<file path="src/rtl/cram_stream_master_pkg.sv">
// Shared definitions for the RAM stream master: access-mode codes and FSM state type.
// Latency: n/a (declarations only).
// Backpressure: n/a.
package cram_stream_master_pkg;

    // Access widths understood by the RAM Ld/St port.
    localparam logic [1:0] MODE_BYTE  = 2'd0;
    localparam logic [1:0] MODE_SHORT = 2'd1;
    localparam logic [1:0] MODE_INT   = 2'd2;
    localparam logic [1:0] MODE_RSVD  = 2'd3;

    typedef enum logic [2:0] {
        ST_IDLE,
        ST_LOAD,
        ST_STORE,
        ST_DRAIN,
        ST_DONE
    } cram_master_state_t;

endpackage

</file>
<file path="src/rtl/cram_stream_master_stream_skid_fifo.sv">
// Two-entry synchronous FIFO with occupancy count; push and pop may coincide.
// Latency: pushed data is visible on pop_data the cycle after the push.
// Backpressure: a push while full is dropped unless a pop happens in the same cycle.
//
// Ports: clock/reset (sync, active-high); push/push_data write side;
//        pop/pop_data read side (pop_data valid while !empty); count/empty/full status.
module stream_skid_fifo #(
    parameter int WIDTH = 32
) (
    input  logic             clock,
    input  logic             reset,
    input  logic             push,
    input  logic [WIDTH-1:0] push_data,
    input  logic             pop,
    output logic [WIDTH-1:0] pop_data,
    output logic [1:0]       count,
    output logic             empty,
    output logic             full
);

    logic [WIDTH-1:0] mem [2];
    logic             wr_ptr;
    logic             rd_ptr;
    logic             do_push;
    logic             do_pop;

    assign empty    = (count == 2'd0);
    assign full     = (count == 2'd2);
    assign do_pop   = pop && !empty;
    // When full, the slot being popped this cycle is the one the write lands in.
    assign do_push  = push && (!full || do_pop);
    assign pop_data = mem[rd_ptr];

    always_ff @(posedge clock) begin
        if (reset) begin
            mem[0] <= '0;
            mem[1] <= '0;
            wr_ptr <= 1'b0;
            rd_ptr <= 1'b0;
            count  <= 2'd0;
        end else begin
            if (do_push) begin
                mem[wr_ptr] <= push_data;
                wr_ptr      <= ~wr_ptr;
            end
            if (do_pop) begin
                rd_ptr <= ~rd_ptr;
            end
            case ({do_push, do_pop})
                2'b10:   count <= count + 2'd1;
                2'b01:   count <= count - 2'd1;
                default: count <= count;
            endcase
        end
    end

endmodule

</file>
<file path="src/rtl/cram_stream_master.sv">
// Sequences one block-transfer command into per-element RAM load/store requests.
// Latency: first request the cycle after command accept; load data appears 2 cycles after its request.
// Backpressure: loads stall when the 2-entry return buffer plus in-flight response would overflow;
//               stores issue only while I_Wr_Valid is high.
//
// Ports: I_Cmd_* command handshake (O_Cmd_Ready high in IDLE); O_Ld_*/I_Ld_* and O_St_* RAM port;
//        I_Wr_*/O_Wr_Ready store stream in; O_Rd_*/I_Rd_Ready load stream out;
//        O_Busy, O_Done (end pulse), O_Err (reject pulse).
module cram_stream_master
    import cram_stream_master_pkg::*;
#(
    parameter int WIDTH_DATA   = 32,
    parameter int WIDTH_ADDR   = 10,
    parameter int WIDTH_LENGTH = 10,
    parameter int BUF_DEPTH    = 2
) (
    input  logic                    clock,
    input  logic                    reset,
    input  logic                    I_Cmd_Valid,
    output logic                    O_Cmd_Ready,
    input  logic                    I_Cmd_Store,
    input  logic [1:0]              I_Cmd_Mode,
    input  logic                    I_Cmd_Signed,
    input  logic [WIDTH_ADDR-1:0]   I_Cmd_Base,
    input  logic [WIDTH_LENGTH-1:0] I_Cmd_Length,
    input  logic [WIDTH_ADDR-1:0]   I_Cmd_Stride,
    output logic                    O_Ld_Req,
    output logic [1:0]              O_Ld_Mode,
    output logic [WIDTH_ADDR-1:0]   O_Ld_Address,
    input  logic                    I_Ld_Valid,
    input  logic [WIDTH_DATA-1:0]   I_Ld_Data,
    output logic                    O_St_Req,
    output logic [1:0]              O_St_Mode,
    output logic [WIDTH_ADDR-1:0]   O_St_Address,
    output logic [WIDTH_DATA-1:0]   O_St_Data,
    input  logic                    I_Wr_Valid,
    output logic                    O_Wr_Ready,
    input  logic [WIDTH_DATA-1:0]   I_Wr_Data,
    output logic                    O_Rd_Valid,
    input  logic                    I_Rd_Ready,
    output logic [WIDTH_DATA-1:0]   O_Rd_Data,
    output logic                    O_Busy,
    output logic                    O_Done,
    output logic                    O_Err
);

    cram_master_state_t          state;
    logic [WIDTH_ADDR-1:0]       addr_q;
    logic [WIDTH_ADDR-1:0]       stride_q;
    logic [WIDTH_LENGTH-1:0]     remain_q;
    logic [1:0]                  mode_q;
    logic                        signed_q;
    logic                        inflight_q;
    logic                        done_q;
    logic                        err_q;

    logic [1:0]                  buf_count;
    logic                        buf_empty;
    logic                        buf_full;
    logic [WIDTH_DATA-1:0]       buf_dout;
    logic [WIDTH_DATA-1:0]       ext_data;
    logic [2:0]                  occupancy;
    logic                        room;
    logic                        ld_req;
    logic                        st_req;
    logic                        issue;
    logic                        push;
    logic                        pop;
    logic                        last_elem;
    logic                        drain_ok;
    logic                        cmd_bad;

    assign pop       = !buf_empty && I_Rd_Ready;
    // Only a response in the slot right after our own request is accepted.
    assign push      = I_Ld_Valid && inflight_q;
    // Buffered + in-flight entries, with a same-cycle pop freeing a slot.
    assign occupancy = {1'b0, buf_count} + {2'b00, inflight_q};
    assign room      = occupancy < (3'(BUF_DEPTH) + {2'b00, pop});
    assign last_elem = (remain_q == WIDTH_LENGTH'(1));

    assign ld_req = !reset && (state == ST_LOAD) && (remain_q != '0) && room;
    assign st_req = !reset && (state == ST_STORE) && I_Wr_Valid;
    assign issue  = ld_req || st_req;

    // Last entry may leave this cycle; nothing can arrive once inflight is clear.
    assign drain_ok = !inflight_q && ((buf_count == 2'd0) || ((buf_count == 2'd1) && pop));

    always_comb begin
        cmd_bad = 1'b0;
        case (I_Cmd_Mode)
            MODE_SHORT: cmd_bad = I_Cmd_Base[0] | I_Cmd_Stride[0];
            MODE_INT:   cmd_bad = (|I_Cmd_Base[1:0]) | (|I_Cmd_Stride[1:0]);
            MODE_RSVD:  cmd_bad = 1'b1;
            default:    cmd_bad = 1'b0;
        endcase
    end

    // The RAM returns narrow data zero-filled; extend it on the way into the buffer.
    always_comb begin
        ext_data = I_Ld_Data;
        case (mode_q)
            MODE_BYTE:  ext_data = {{(WIDTH_DATA-8){signed_q & I_Ld_Data[7]}}, I_Ld_Data[7:0]};
            MODE_SHORT: ext_data = {{(WIDTH_DATA-16){signed_q & I_Ld_Data[15]}}, I_Ld_Data[15:0]};
            default:    ext_data = I_Ld_Data;
        endcase
    end

    always_ff @(posedge clock) begin
        if (reset) begin
            state      <= ST_IDLE;
            addr_q     <= '0;
            stride_q   <= '0;
            remain_q   <= '0;
            mode_q     <= 2'd0;
            signed_q   <= 1'b0;
            inflight_q <= 1'b0;
            done_q     <= 1'b0;
            err_q      <= 1'b0;
        end else begin
            done_q     <= 1'b0;
            err_q      <= 1'b0;
            inflight_q <= ld_req;
            if (issue) begin
                addr_q   <= addr_q + stride_q;
                remain_q <= remain_q - WIDTH_LENGTH'(1);
            end
            case (state)
                ST_IDLE: begin
                    if (I_Cmd_Valid) begin
                        addr_q   <= I_Cmd_Base;
                        stride_q <= I_Cmd_Stride;
                        remain_q <= I_Cmd_Length;
                        mode_q   <= I_Cmd_Mode;
                        signed_q <= I_Cmd_Signed;
                        if (cmd_bad) begin
                            err_q <= 1'b1;
                        end else if (I_Cmd_Length == '0) begin
                            state  <= ST_DONE;
                            done_q <= 1'b1;
                        end else begin
                            state <= I_Cmd_Store ? ST_STORE : ST_LOAD;
                        end
                    end
                end
                ST_LOAD: begin
                    if (ld_req && last_elem) begin
                        state <= ST_DRAIN;
                    end
                end
                ST_STORE: begin
                    if (st_req && last_elem) begin
                        state  <= ST_DONE;
                        done_q <= 1'b1;
                    end
                end
                ST_DRAIN: begin
                    if (drain_ok) begin
                        state  <= ST_DONE;
                        done_q <= 1'b1;
                    end
                end
                ST_DONE: begin
                    state <= ST_IDLE;
                end
                default: begin
                    state <= ST_IDLE;
                end
            endcase
        end
    end

    stream_skid_fifo #(
        .WIDTH (WIDTH_DATA)
    ) u_ret_buf (
        .clock     (clock),
        .reset     (reset),
        .push      (push),
        .push_data (ext_data),
        .pop       (pop),
        .pop_data  (buf_dout),
        .count     (buf_count),
        .empty     (buf_empty),
        .full      (buf_full)
    );

    assign O_Cmd_Ready  = (state == ST_IDLE);
    assign O_Busy       = (state != ST_IDLE);
    assign O_Done       = done_q;
    assign O_Err        = err_q;
    assign O_Ld_Req     = ld_req;
    assign O_Ld_Mode    = mode_q;
    assign O_Ld_Address = addr_q;
    assign O_St_Req     = st_req;
    assign O_St_Mode    = mode_q;
    assign O_St_Address = addr_q;
    assign O_St_Data    = st_req ? I_Wr_Data : '0;
    assign O_Wr_Ready   = (state == ST_STORE);
    assign O_Rd_Valid   = !buf_empty;
    // buf_full is implied by occupancy accounting; exposed by the FIFO for other users.
    assign O_Rd_Data    = (buf_full || !buf_empty) ? buf_dout : '0;

endmodule

</file>
<file path="config.mk">
export PLATFORM = ihp-sg13g2
export DESIGN_NAME = cram_stream_master
export DESIGN_NICKNAME = d
export VERILOG_FILES = /design/src/rtl/cram_stream_master_pkg.sv /design/src/rtl/cram_stream_master_stream_skid_fifo.sv /design/src/rtl/cram_stream_master.sv
export SDC_FILE = /design/constraint.sdc
export NUM_CORES = 1
export LEC_CHECK = 0
export BUFFER_PORTS_ARGS = -buffer_cell sg13g2_buf_4
export CORE_MARGIN = 20
export CORE_UTILIZATION = 35
export DETAILED_ROUTE_END_ITERATION = 10
export GPL_TIMING_DRIVEN = 0
export SETUP_SLACK_MARGIN = 0.02
export SYNTH_ARGS = -nofsm -noshare
export SYNTH_HDL_FRONTEND = slang
export SYNTH_SLANG_ARGS = --single-unit
</file>
<file path="constraint.sdc">
create_clock -name clock -period 1.8 [get_ports clock]
set_input_delay 0 -clock clock [delete_from_list [all_inputs] [get_ports clock]]
set_output_delay 0 -clock clock [all_outputs]
set_load 0.01 [all_outputs]
</file>
==> results of run 1 <==
where the power goes:
part | switching [mW] | internal (mW)
Combinational | 0.967 | 0.913
Sequential | 0.167 | 3.58
Clock | 0.697 | 1.34
Total | 1.83 | 5.83
cell usage in the layout, fill, tap and decap left out, drive strengths merged:
| cell type | count |
|---|---|
| dlygate4sd3 | 68 |
| nor3 | 23 |
| and3 | 2 |
| a21oi | 84 |
| a221oi | 9 |
| dfrbpq | 108 |
| and4 | 1 |
| nor2b | 4 |
| xor2 | 6 |
| o21ai | 94 |
| nand2b | 38 |
| nand3 | 33 |
| and2 | 45 |
| nand4 | 2 |
| mux2 | 2 |
| nor2 | 39 |
| or3 | 1 |
| a21o | 6 |
| or2 | 4 |
| buf | 332 |
| nor4 | 6 |
| a22oi | 12 |
| inv | 31 |
| nand3b | 2 |
| tiehi | 108 |
| nand2 | 119 |
| xnor2 | 14 |
| or4 | 2 |
logic make-up (layout without fill, tap and decap cells):
kind of cell	Yosys count	after routing	synth area share (%)
and+or+nand+nor	321	321	24.8
AOI/OAI and AO/OA	205	205	17.8
DFF	108	108	48.4
buffers and inverters	94	431	5.91
xor gates and xnor gates	20	20	2.65
muxes	2	2	0.332
other	1	108	0.0664
critical path, stage by stage, from the launching register on:
cell,delay (ns)
sg13g2_dfrbpq_1,0.25
sg13g2_a21o_1,0.16
sg13g2_a221oi_1,0.20
sg13g2_or4_2,0.19
sg13g2_nand4_1,0.20
sg13g2_and4_1,0.16
sg13g2_nor4_2,0.17
sg13g2_xnor2_1,0.13
sg13g2_a21oi_1,0.07
metal layers:
metal   wire [um]  vias up  share of wire (%)
Metal1          -     3388                  -
Metal3      14700      149                 46
Metal5          5        -              0.016
Metal4        886        2                2.8
Metal2      16400     2907                 51
repair_timing:
action                                  CTS  global route
resized for setup                         3             7
cloned                                    0             0
hold endpoints to repair                101             0
endpoints found under the setup margin   24            43
setup buffers                             0             5
pin swaps                                 0             2
hold buffers                             68             0
final cells by class:
cell class                 count  area (um^2)  share of cell area [%]
timing repair buffer         317         4390                    26.0
clock buffer                  17          749                    4.44
clock inverter                 4         21.8                   0.129
buffer                        66          494                    2.92
inverter                      27          151                   0.892
multi-input combinational    548         5000                    29.6
sequential                   108         5290                    31.4
tie                          108          784                    4.65
flip-flops by register name (all words and copies together), names as in the netlist, named ones only:
| signal | flops |
|---|---|
| remain_q | 10 |
| u_ret_buf.mem | 64 |
| state | 3 |
| u_ret_buf.count | 2 |
| inflight_q | 1 |
| O_Ld_Address | 10 |
| stride_q | 10 |
| O_Done | 1 |
| O_Err | 1 |
| u_ret_buf.wr_ptr | 1 |
| u_ret_buf.rd_ptr | 1 |
| signed_q | 1 |
| O_Ld_Mode | 2 |
through the flow:
step	setup slack, ns	power [mW]
after CTS	0.0267	7.66
after global routing	0.0234	8.01
after global placement	0.123	5.42
after detailed placement	0.0582	5.50
final	0.142	7.67
after floorplan	0.344	4.70
worst min-delay path by stage:
stage,depth (start not counted),start,endpoint
final,5,I_Ld_Valid,u_ret_buf.count[0]
after global routing,5,I_Ld_Valid,u_ret_buf.count[0]
after CTS,5,I_Ld_Valid,u_ret_buf.count[0]
after detailed placement,3,I_Ld_Data[3],u_ret_buf.mem[1][3]
after global placement,3,I_Ld_Data[2],u_ret_buf.mem[1][2]
after floorplan,1,I_Wr_Data[0],O_St_Data[0]
==> metrics.md, run 1 <==
| Metric | Value |
|---|---|
| VDD IR-drop max | `4370 uV` |
| Drt drc | `0` |
| Average routed wire per standard cell | `26.8 um` |
| TritonRoute pass-1 iters | `5` |
| Clock buffers created by TritonCTS | `17` |
| Num tapcells | `0` |
| Worst clock skew | `0.00586 ns` |
| Final Hold Slack | `0.0575 ns` |
| Worst Path Max Fanout | `6` |
| Synth area leader | `sg13g2_dfrbpq_1` |
| Number of max-fanout violations in the final report | `1` |
| Clock tree from TritonCTS | `built` |
| Non-Filler Instances | `roughly 1,200` |
| Max Freq | `roughly 600 MHz` |
| Metal3 global-route usage | `14.9%` |
| Post-detailed-routing wire length | `32,000 um` |
| Cell row count | `46` |
| Failing checks | `fanout limit` |
| Yosys warns | `1` |
| CTS sink cnt | `108` |
| Top FF cell, synth | `sg13g2_dfrbpq_1` |
| Filler cells | `1,702` |
| Number of placed cells counting well taps | `around 1,100` |
| Most used routing layer in global routing | `Metal2` |
| Post-Layout Inst Area | `roughly 17,000 um^2` |
| Initial drt markers | `299` |
| Metal4 Usage GRT | `0.243%` |
| Post-DP Area | `14,900 um^2` |
| Netlist area before placement | `10,900 um^2` |
| First-pass GRT wire length | `47,500 um` |
| Clock transition at the registers of the reported paths | `0.03 ns` |
| Worst-Margin Slew | `about 0.57 ns` |
| Worst reg-to-reg path cell count | `8` |
| Standby leakage power | `roughly 980 nW` |
| Die footprint | `around 47,000 um^2` |
| Setup tns final | `0 ns` |
| Launching instance or port of the critical path | `O_Ld_Address[0]` |
| Placeable core area | `30,600 um^2` |
| Headroom to the max-slew limit | `between 70% and 80%` |
| Class of the most critical setup path | `flip-flop to flip-flop` |
| Setup slack on the worst flop-to-flop path | `0.14 ns` |
| Proportion of netlist area held by the largest area contributor | `48.4%` |
| Weighted congestion reported at the end of routability-driven placement | `between 0.7 and 0.8` |
| Width of the die | `217 um` |
| Most frequent cell after synthesis | `sg13g2_nand2_1` |
| Critical Path End Type | `flip-flop` |
| Number of top-level design ports | `200` |
| CTS H-Tree Depth | `4` |
| Fin crit period | `~1.7 ns` |
| Commonest cells post-synth | `118 x sg13g2_nand2_1, 108 x sg13g2_dfrbpq_1, 94 x sg13g2_o21ai_1, 84 x sg13g2_a21oi_1, 65 x sg13g2_buf_1` |
| Overall track demand over capacity in global routing | `approximately 9%` |
| Worst reg2reg path startpoint | `O_Ld_Address[0]` |
| Clock root buffer | `sg13g2_buf_8` |
| GRT overflow | `0` |
| Ratio of cells with drive above 1 in the final layout | `19.6%` |
| Max Slew Vio Count | `0` |
| Data required time at the worst endpoint | `1.97 ns` |
| Half-perimeter wire length of the detailed placement result | `~26,000 um` |
| Post-detailed-route count of antenna-violating nets | `0` |
| Unrepaired setup endpoints after global routing | `no` |
| Metal2 track demand over resource | `a little over a fifth` |
| Path type of the worst min-delay path | `primary input to flip-flop` |
| Final net count | `1,297` |
| Distinct cells, synth | `35` |
| Area growth from synthesis to layout | `54.3%` |
| Part of the cycle the worst path needs | `between 90 and 100%` |
| Total of max-cap violations | `0` |
| Synth area leaders | `sg13g2_dfrbpq_1 48%, sg13g2_nand2_1 7.8%, sg13g2_o21ai_1 7.8%, sg13g2_a21oi_1 7.0%, sg13g2_buf_1 4.3%` |
| Clock tree buffer depth | `2` |
| P per Cell Area | `454 nW/um^2` |
| Via count | `6,446` |
| Register area share after synthesis | `48.4%` |
| Final Hold Violating Endpoints | `0` |
| Port Buffers | `between 150 and 200` |
| Initial Utilization | `35.7%` |
| Maximum number of pins on one net before global-route repair | `17` |
| Critical path capture point | `O_Ld_Address[9]` |
| Per-instance average area after synthesis | `14.6 um^2` |
| Outcome | `finished, violations left` |
| Vertical die dimension | `217 um` |
| Finish-stage setup viols | `0` |
| Via density | `5.39` |
| Via count of the first global-routing pass | `roughly 6,600` |
| Core Util, Final | `55.1%` |
| Seq cells post-synth | `108` |
| Antenna diodes | `0` |
| Startpoint Class | `flip-flop` |
| Critical path arrival | `1.83 ns` |
| Clock latency on the worst-skew pair | `0.30 ns` |
| Mapped Cells | `between 700 and 800` |
| Reg2Reg Capture Point | `O_Ld_Address[9]` |
| Initial antenna violation count | `0` |
(Power assumes the default switching activity.)
==> run 2, diff against run 1 <==
- ABC_CLOCK_PERIOD_IN_PS: unset -> 1800
- CORE_ASPECT_RATIO: unset -> 0.5
- CTS_BUF_LIST: unset -> sg13g2_buf_16
==> run 2 against run 1 <==
Net effect:
- the flow still finishes with violations (fanout limit)
- clock skew rose by 0.0060 ns
- setup slack better by 0.018 ns
- count of clock-buffer cells in the layout is the same
- sequential share of layout area increased by 0.98 points
- utilization decreased by 0.91 points
- largest cell class unchanged
==> metrics.md, run 2 (synthesis results as in run 1) <==
| Metric | Value |
|---|---|
| Final Hold Violating Endpoints | `0 (unchanged)` |
| CTS H-Tree Depth | `4 (unchanged)` |
| Vertical die dimension | `165 um (was 217 um)` |
| Max Freq | `610 MHz (was 603 MHz)` |
| Worst-Margin Slew | `0.592 ns (was 0.568 ns)` |
| GRT overflow | `0 (unchanged)` |
| Placeable core area | `30,200 um^2 (was 30,600 um^2)` |
| Cell row count | `32 (was 46)` |
| Clock transition at the registers of the reported paths | `0.03 ns (about the same)` |
| Largest register FFs | `64 (unchanged)` |
| Port Buffers | `198 (unchanged)` |
| Weighted congestion reported at the end of routability-driven placement | `0.616 (was 0.701)` |
| Headroom to the max-slew limit | `76.4% (was 77.4%)` |
| Path type of the worst min-delay path | `primary input to flip-flop (unchanged)` |
| Width of the die | `290 um (was 217 um)` |
| Startpoint Class | `flip-flop (unchanged)` |
| Part of the cycle the worst path needs | `91.1% (was 92.1%)` |
| Total of max-cap violations | `0 (unchanged)` |
| Initial drt markers | `321 (was 299)` |
| Setup tns final | `0 ns (unchanged)` |
| Finish-stage setup viols | `0 (unchanged)` |
| Clock tree buffer depth | `2 (unchanged)` |
| Worst Path Max Fanout | `8 (was 6)` |
| CTS sink cnt | `108 (unchanged)` |
| VDD IR-drop max | `6370 uV (was 4370 uV)` |
| Clock root buffer | `sg13g2_buf_16 (was sg13g2_buf_8)` |
| Outcome | `finished, violations left (unchanged)` |
| Die footprint | `47,800 um^2 (was 47,000 um^2)` |
| Commonest cells after routing, fill and taps aside | `199 x sg13g2_buf_4, 118 x sg13g2_nand2_1, 109 x sg13g2_buf_1 (was 201 x sg13g2_buf_4, 118 x sg13g2_nand2_1, 108 x sg13g2_tiehi, 108 x sg13g2_buf_1, 107 x sg13g2_dfrbpq_1)` |
| P per Cell Area | `469 nW/um^2 (was 454 nW/um^2)` |
| Fin crit period | `1.64 ns (was 1.66 ns)` |
| Initial antenna violation count | `0 (unchanged)` |
| Class of the most critical setup path | `flip-flop to primary output (was flip-flop to flip-flop)` |
| Overall track demand over capacity in global routing | `8.49% (was 9.00%)` |
| Clock tree from TritonCTS | `built (unchanged)` |
| Critical Path End Type | `primary output (was flip-flop)` |
| Average routed wire per standard cell | `26.3 um (was 26.8 um)` |
| Drt drc | `0 (unchanged)` |
| Number of top-level design ports | `200 (unchanged)` |
| TritonRoute pass-1 iters | `4 (was 5)` |
| Ratio of cells with drive above 1 in the final layout | `20.4% (was 19.6%)` |
| Post-detailed-routing wire length | `30,600 um (was 32,000 um)` |
| Initial Utilization | `36.2% (was 35.7%)` |
| Final net count | `1,266 (was 1,297)` |
| Data required time at the worst endpoint | `1.80 ns (was 1.97 ns)` |
| Via count | `6,300 (was 6,446)` |
| Unrepaired setup endpoints after global routing | `no (unchanged)` |
| Post-detailed-route count of antenna-violating nets | `0 (unchanged)` |
| Half-perimeter wire length of the detailed placement result | `24,400 um (was 25,800 um)` |
| Area growth from synthesis to layout | `49.6% (was 54.3%)` |
| Worst clock skew | `0.0118 ns (was 0.00586 ns)` |
| Num tapcells | `0 (unchanged)` |
| Maximum number of pins on one net before global-route repair | `17 (unchanged)` |
| Failing checks | `fanout limit (unchanged)` |
| Most common library cell in the layout ignoring fill and taps | `sg13g2_buf_4 (unchanged)` |
| Standby leakage power | `979 nW (was 983 nW)` |
| Via count of the first global-routing pass | `6,721 (was 6,640)` |
| Max Slew Vio Count | `0 (unchanged)` |
| Antenna diodes | `0 (unchanged)` |
| Via density | `5.41 (was 5.39)` |
| Top reg by flops | `u_ret_buf.mem (unchanged)` |
| Number of max-fanout violations in the final report | `1 (unchanged)` |
| Core Util, Final | `54.2% (was 55.1%)` |
| Critical path arrival | `1.64 ns (was 1.83 ns)` |
| Clock latency on the worst-skew pair | `0.22 ns (was 0.30 ns)` |
| First-pass GRT wire length | `46,700 um (was 47,500 um)` |
| Clock buffers created by TritonCTS | `17 (unchanged)` |
## run 2: cell types whose count changed in the layout (fill, tap and decap cells not counted)
cell | before | now
sg13g2_buf_4 | 201 | 199
sg13g2_nor2_1 | 37 | 36
sg13g2_nor2_2 | 2 | 3
sg13g2_buf_2 | 5 | 10
sg13g2_dlygate4sd3_1 | 68 | 34
sg13g2_buf_16 | 16 | 17
sg13g2_dfrbpq_1 | 107 | 108
sg13g2_nor3_1 | 22 | 20
sg13g2_nor3_2 | 1 | 3
sg13g2_dfrbpq_2 | 1 | 0
sg13g2_buf_8 | 2 | 0
sg13g2_buf_1 | 108 | 109
## run 2: cell type report
cell class	count	area (um^2)
multi-input cells	548	5010
clock buffers	17	771
clock inverters	4	21.8
tie cells	108	784
repair buffers	285	3830
inverters	27	151
flip-flops and latches	108	5290
fillers	1709	13800
plain buffers	67	495
## run 2: per-layer routing
layer   GRT usage [%]  vias up  wire, um
Metal5              0        -         0
Metal1              -     3329         -
Metal2           22.6     2842     17200
Metal3           12.7      129     12600
Metal4              0        0       770
## run 2: through the flow
step                      cells  hold slack [ns]  worst slack, ns  power (mW)  cell area (um^2)
after global placement     1056            0.167            0.153        5.41             14600
after global routing       1164          0.00855           0.0295        7.97             16400
after CTS                  1157         0.000466           0.0509        7.65             16300
after floorplan             858           0.0707            0.344        4.70             11700
final                      1164           0.0145            0.160        7.67             16400
after detailed placement   1102            0.169           0.0997        5.50             14900
## run 2: final timing paths
path / from / end / slack [ns] / cells past startpoint
max: state[1] / O_St_Data[17] / 0.16 / 11
min: I_Cmd_Base[3] / O_Ld_Address[3] / 0.01 / 3
max reg2reg: remain_q[3] / O_Ld_Address[6] / 0.17 / 10
min reg2reg: u_ret_buf.mem[0][17] / u_ret_buf.mem[0][17] / 0.28 / 2
## run 2: what timing repair did
item / CTS / global route
hold buffers: 34 / 0
endpoints found under the setup margin: 23 / 70
endpoints found under the hold margin: 41 / 0
gates resized for setup: 1 / 9
setup buffers: 0 / 7
pin swaps: 0 / 3
## run 2: worst max-delay path, cell delays in order (launching register included)
cell             delay (ns)
sg13g2_dfrbpq_1        0.17
sg13g2_buf_1           0.14
sg13g2_nand2b_1        0.12
sg13g2_nor2_2          0.10
sg13g2_nand3_1         0.09
sg13g2_buf_2           0.14
sg13g2_inv_2           0.06
sg13g2_buf_2           0.14
sg13g2_buf_1           0.11
sg13g2_buf_2           0.13
sg13g2_and2_1          0.12
sg13g2_buf_4           0.10
## run 2: power breakdown
part	total, mW	switching [mW]	internal [mW]
clock	2.08	0.714	1.37
sequential	3.75	0.163	3.58
combinational	1.83	0.965	0.868
total	7.67	1.84	5.82
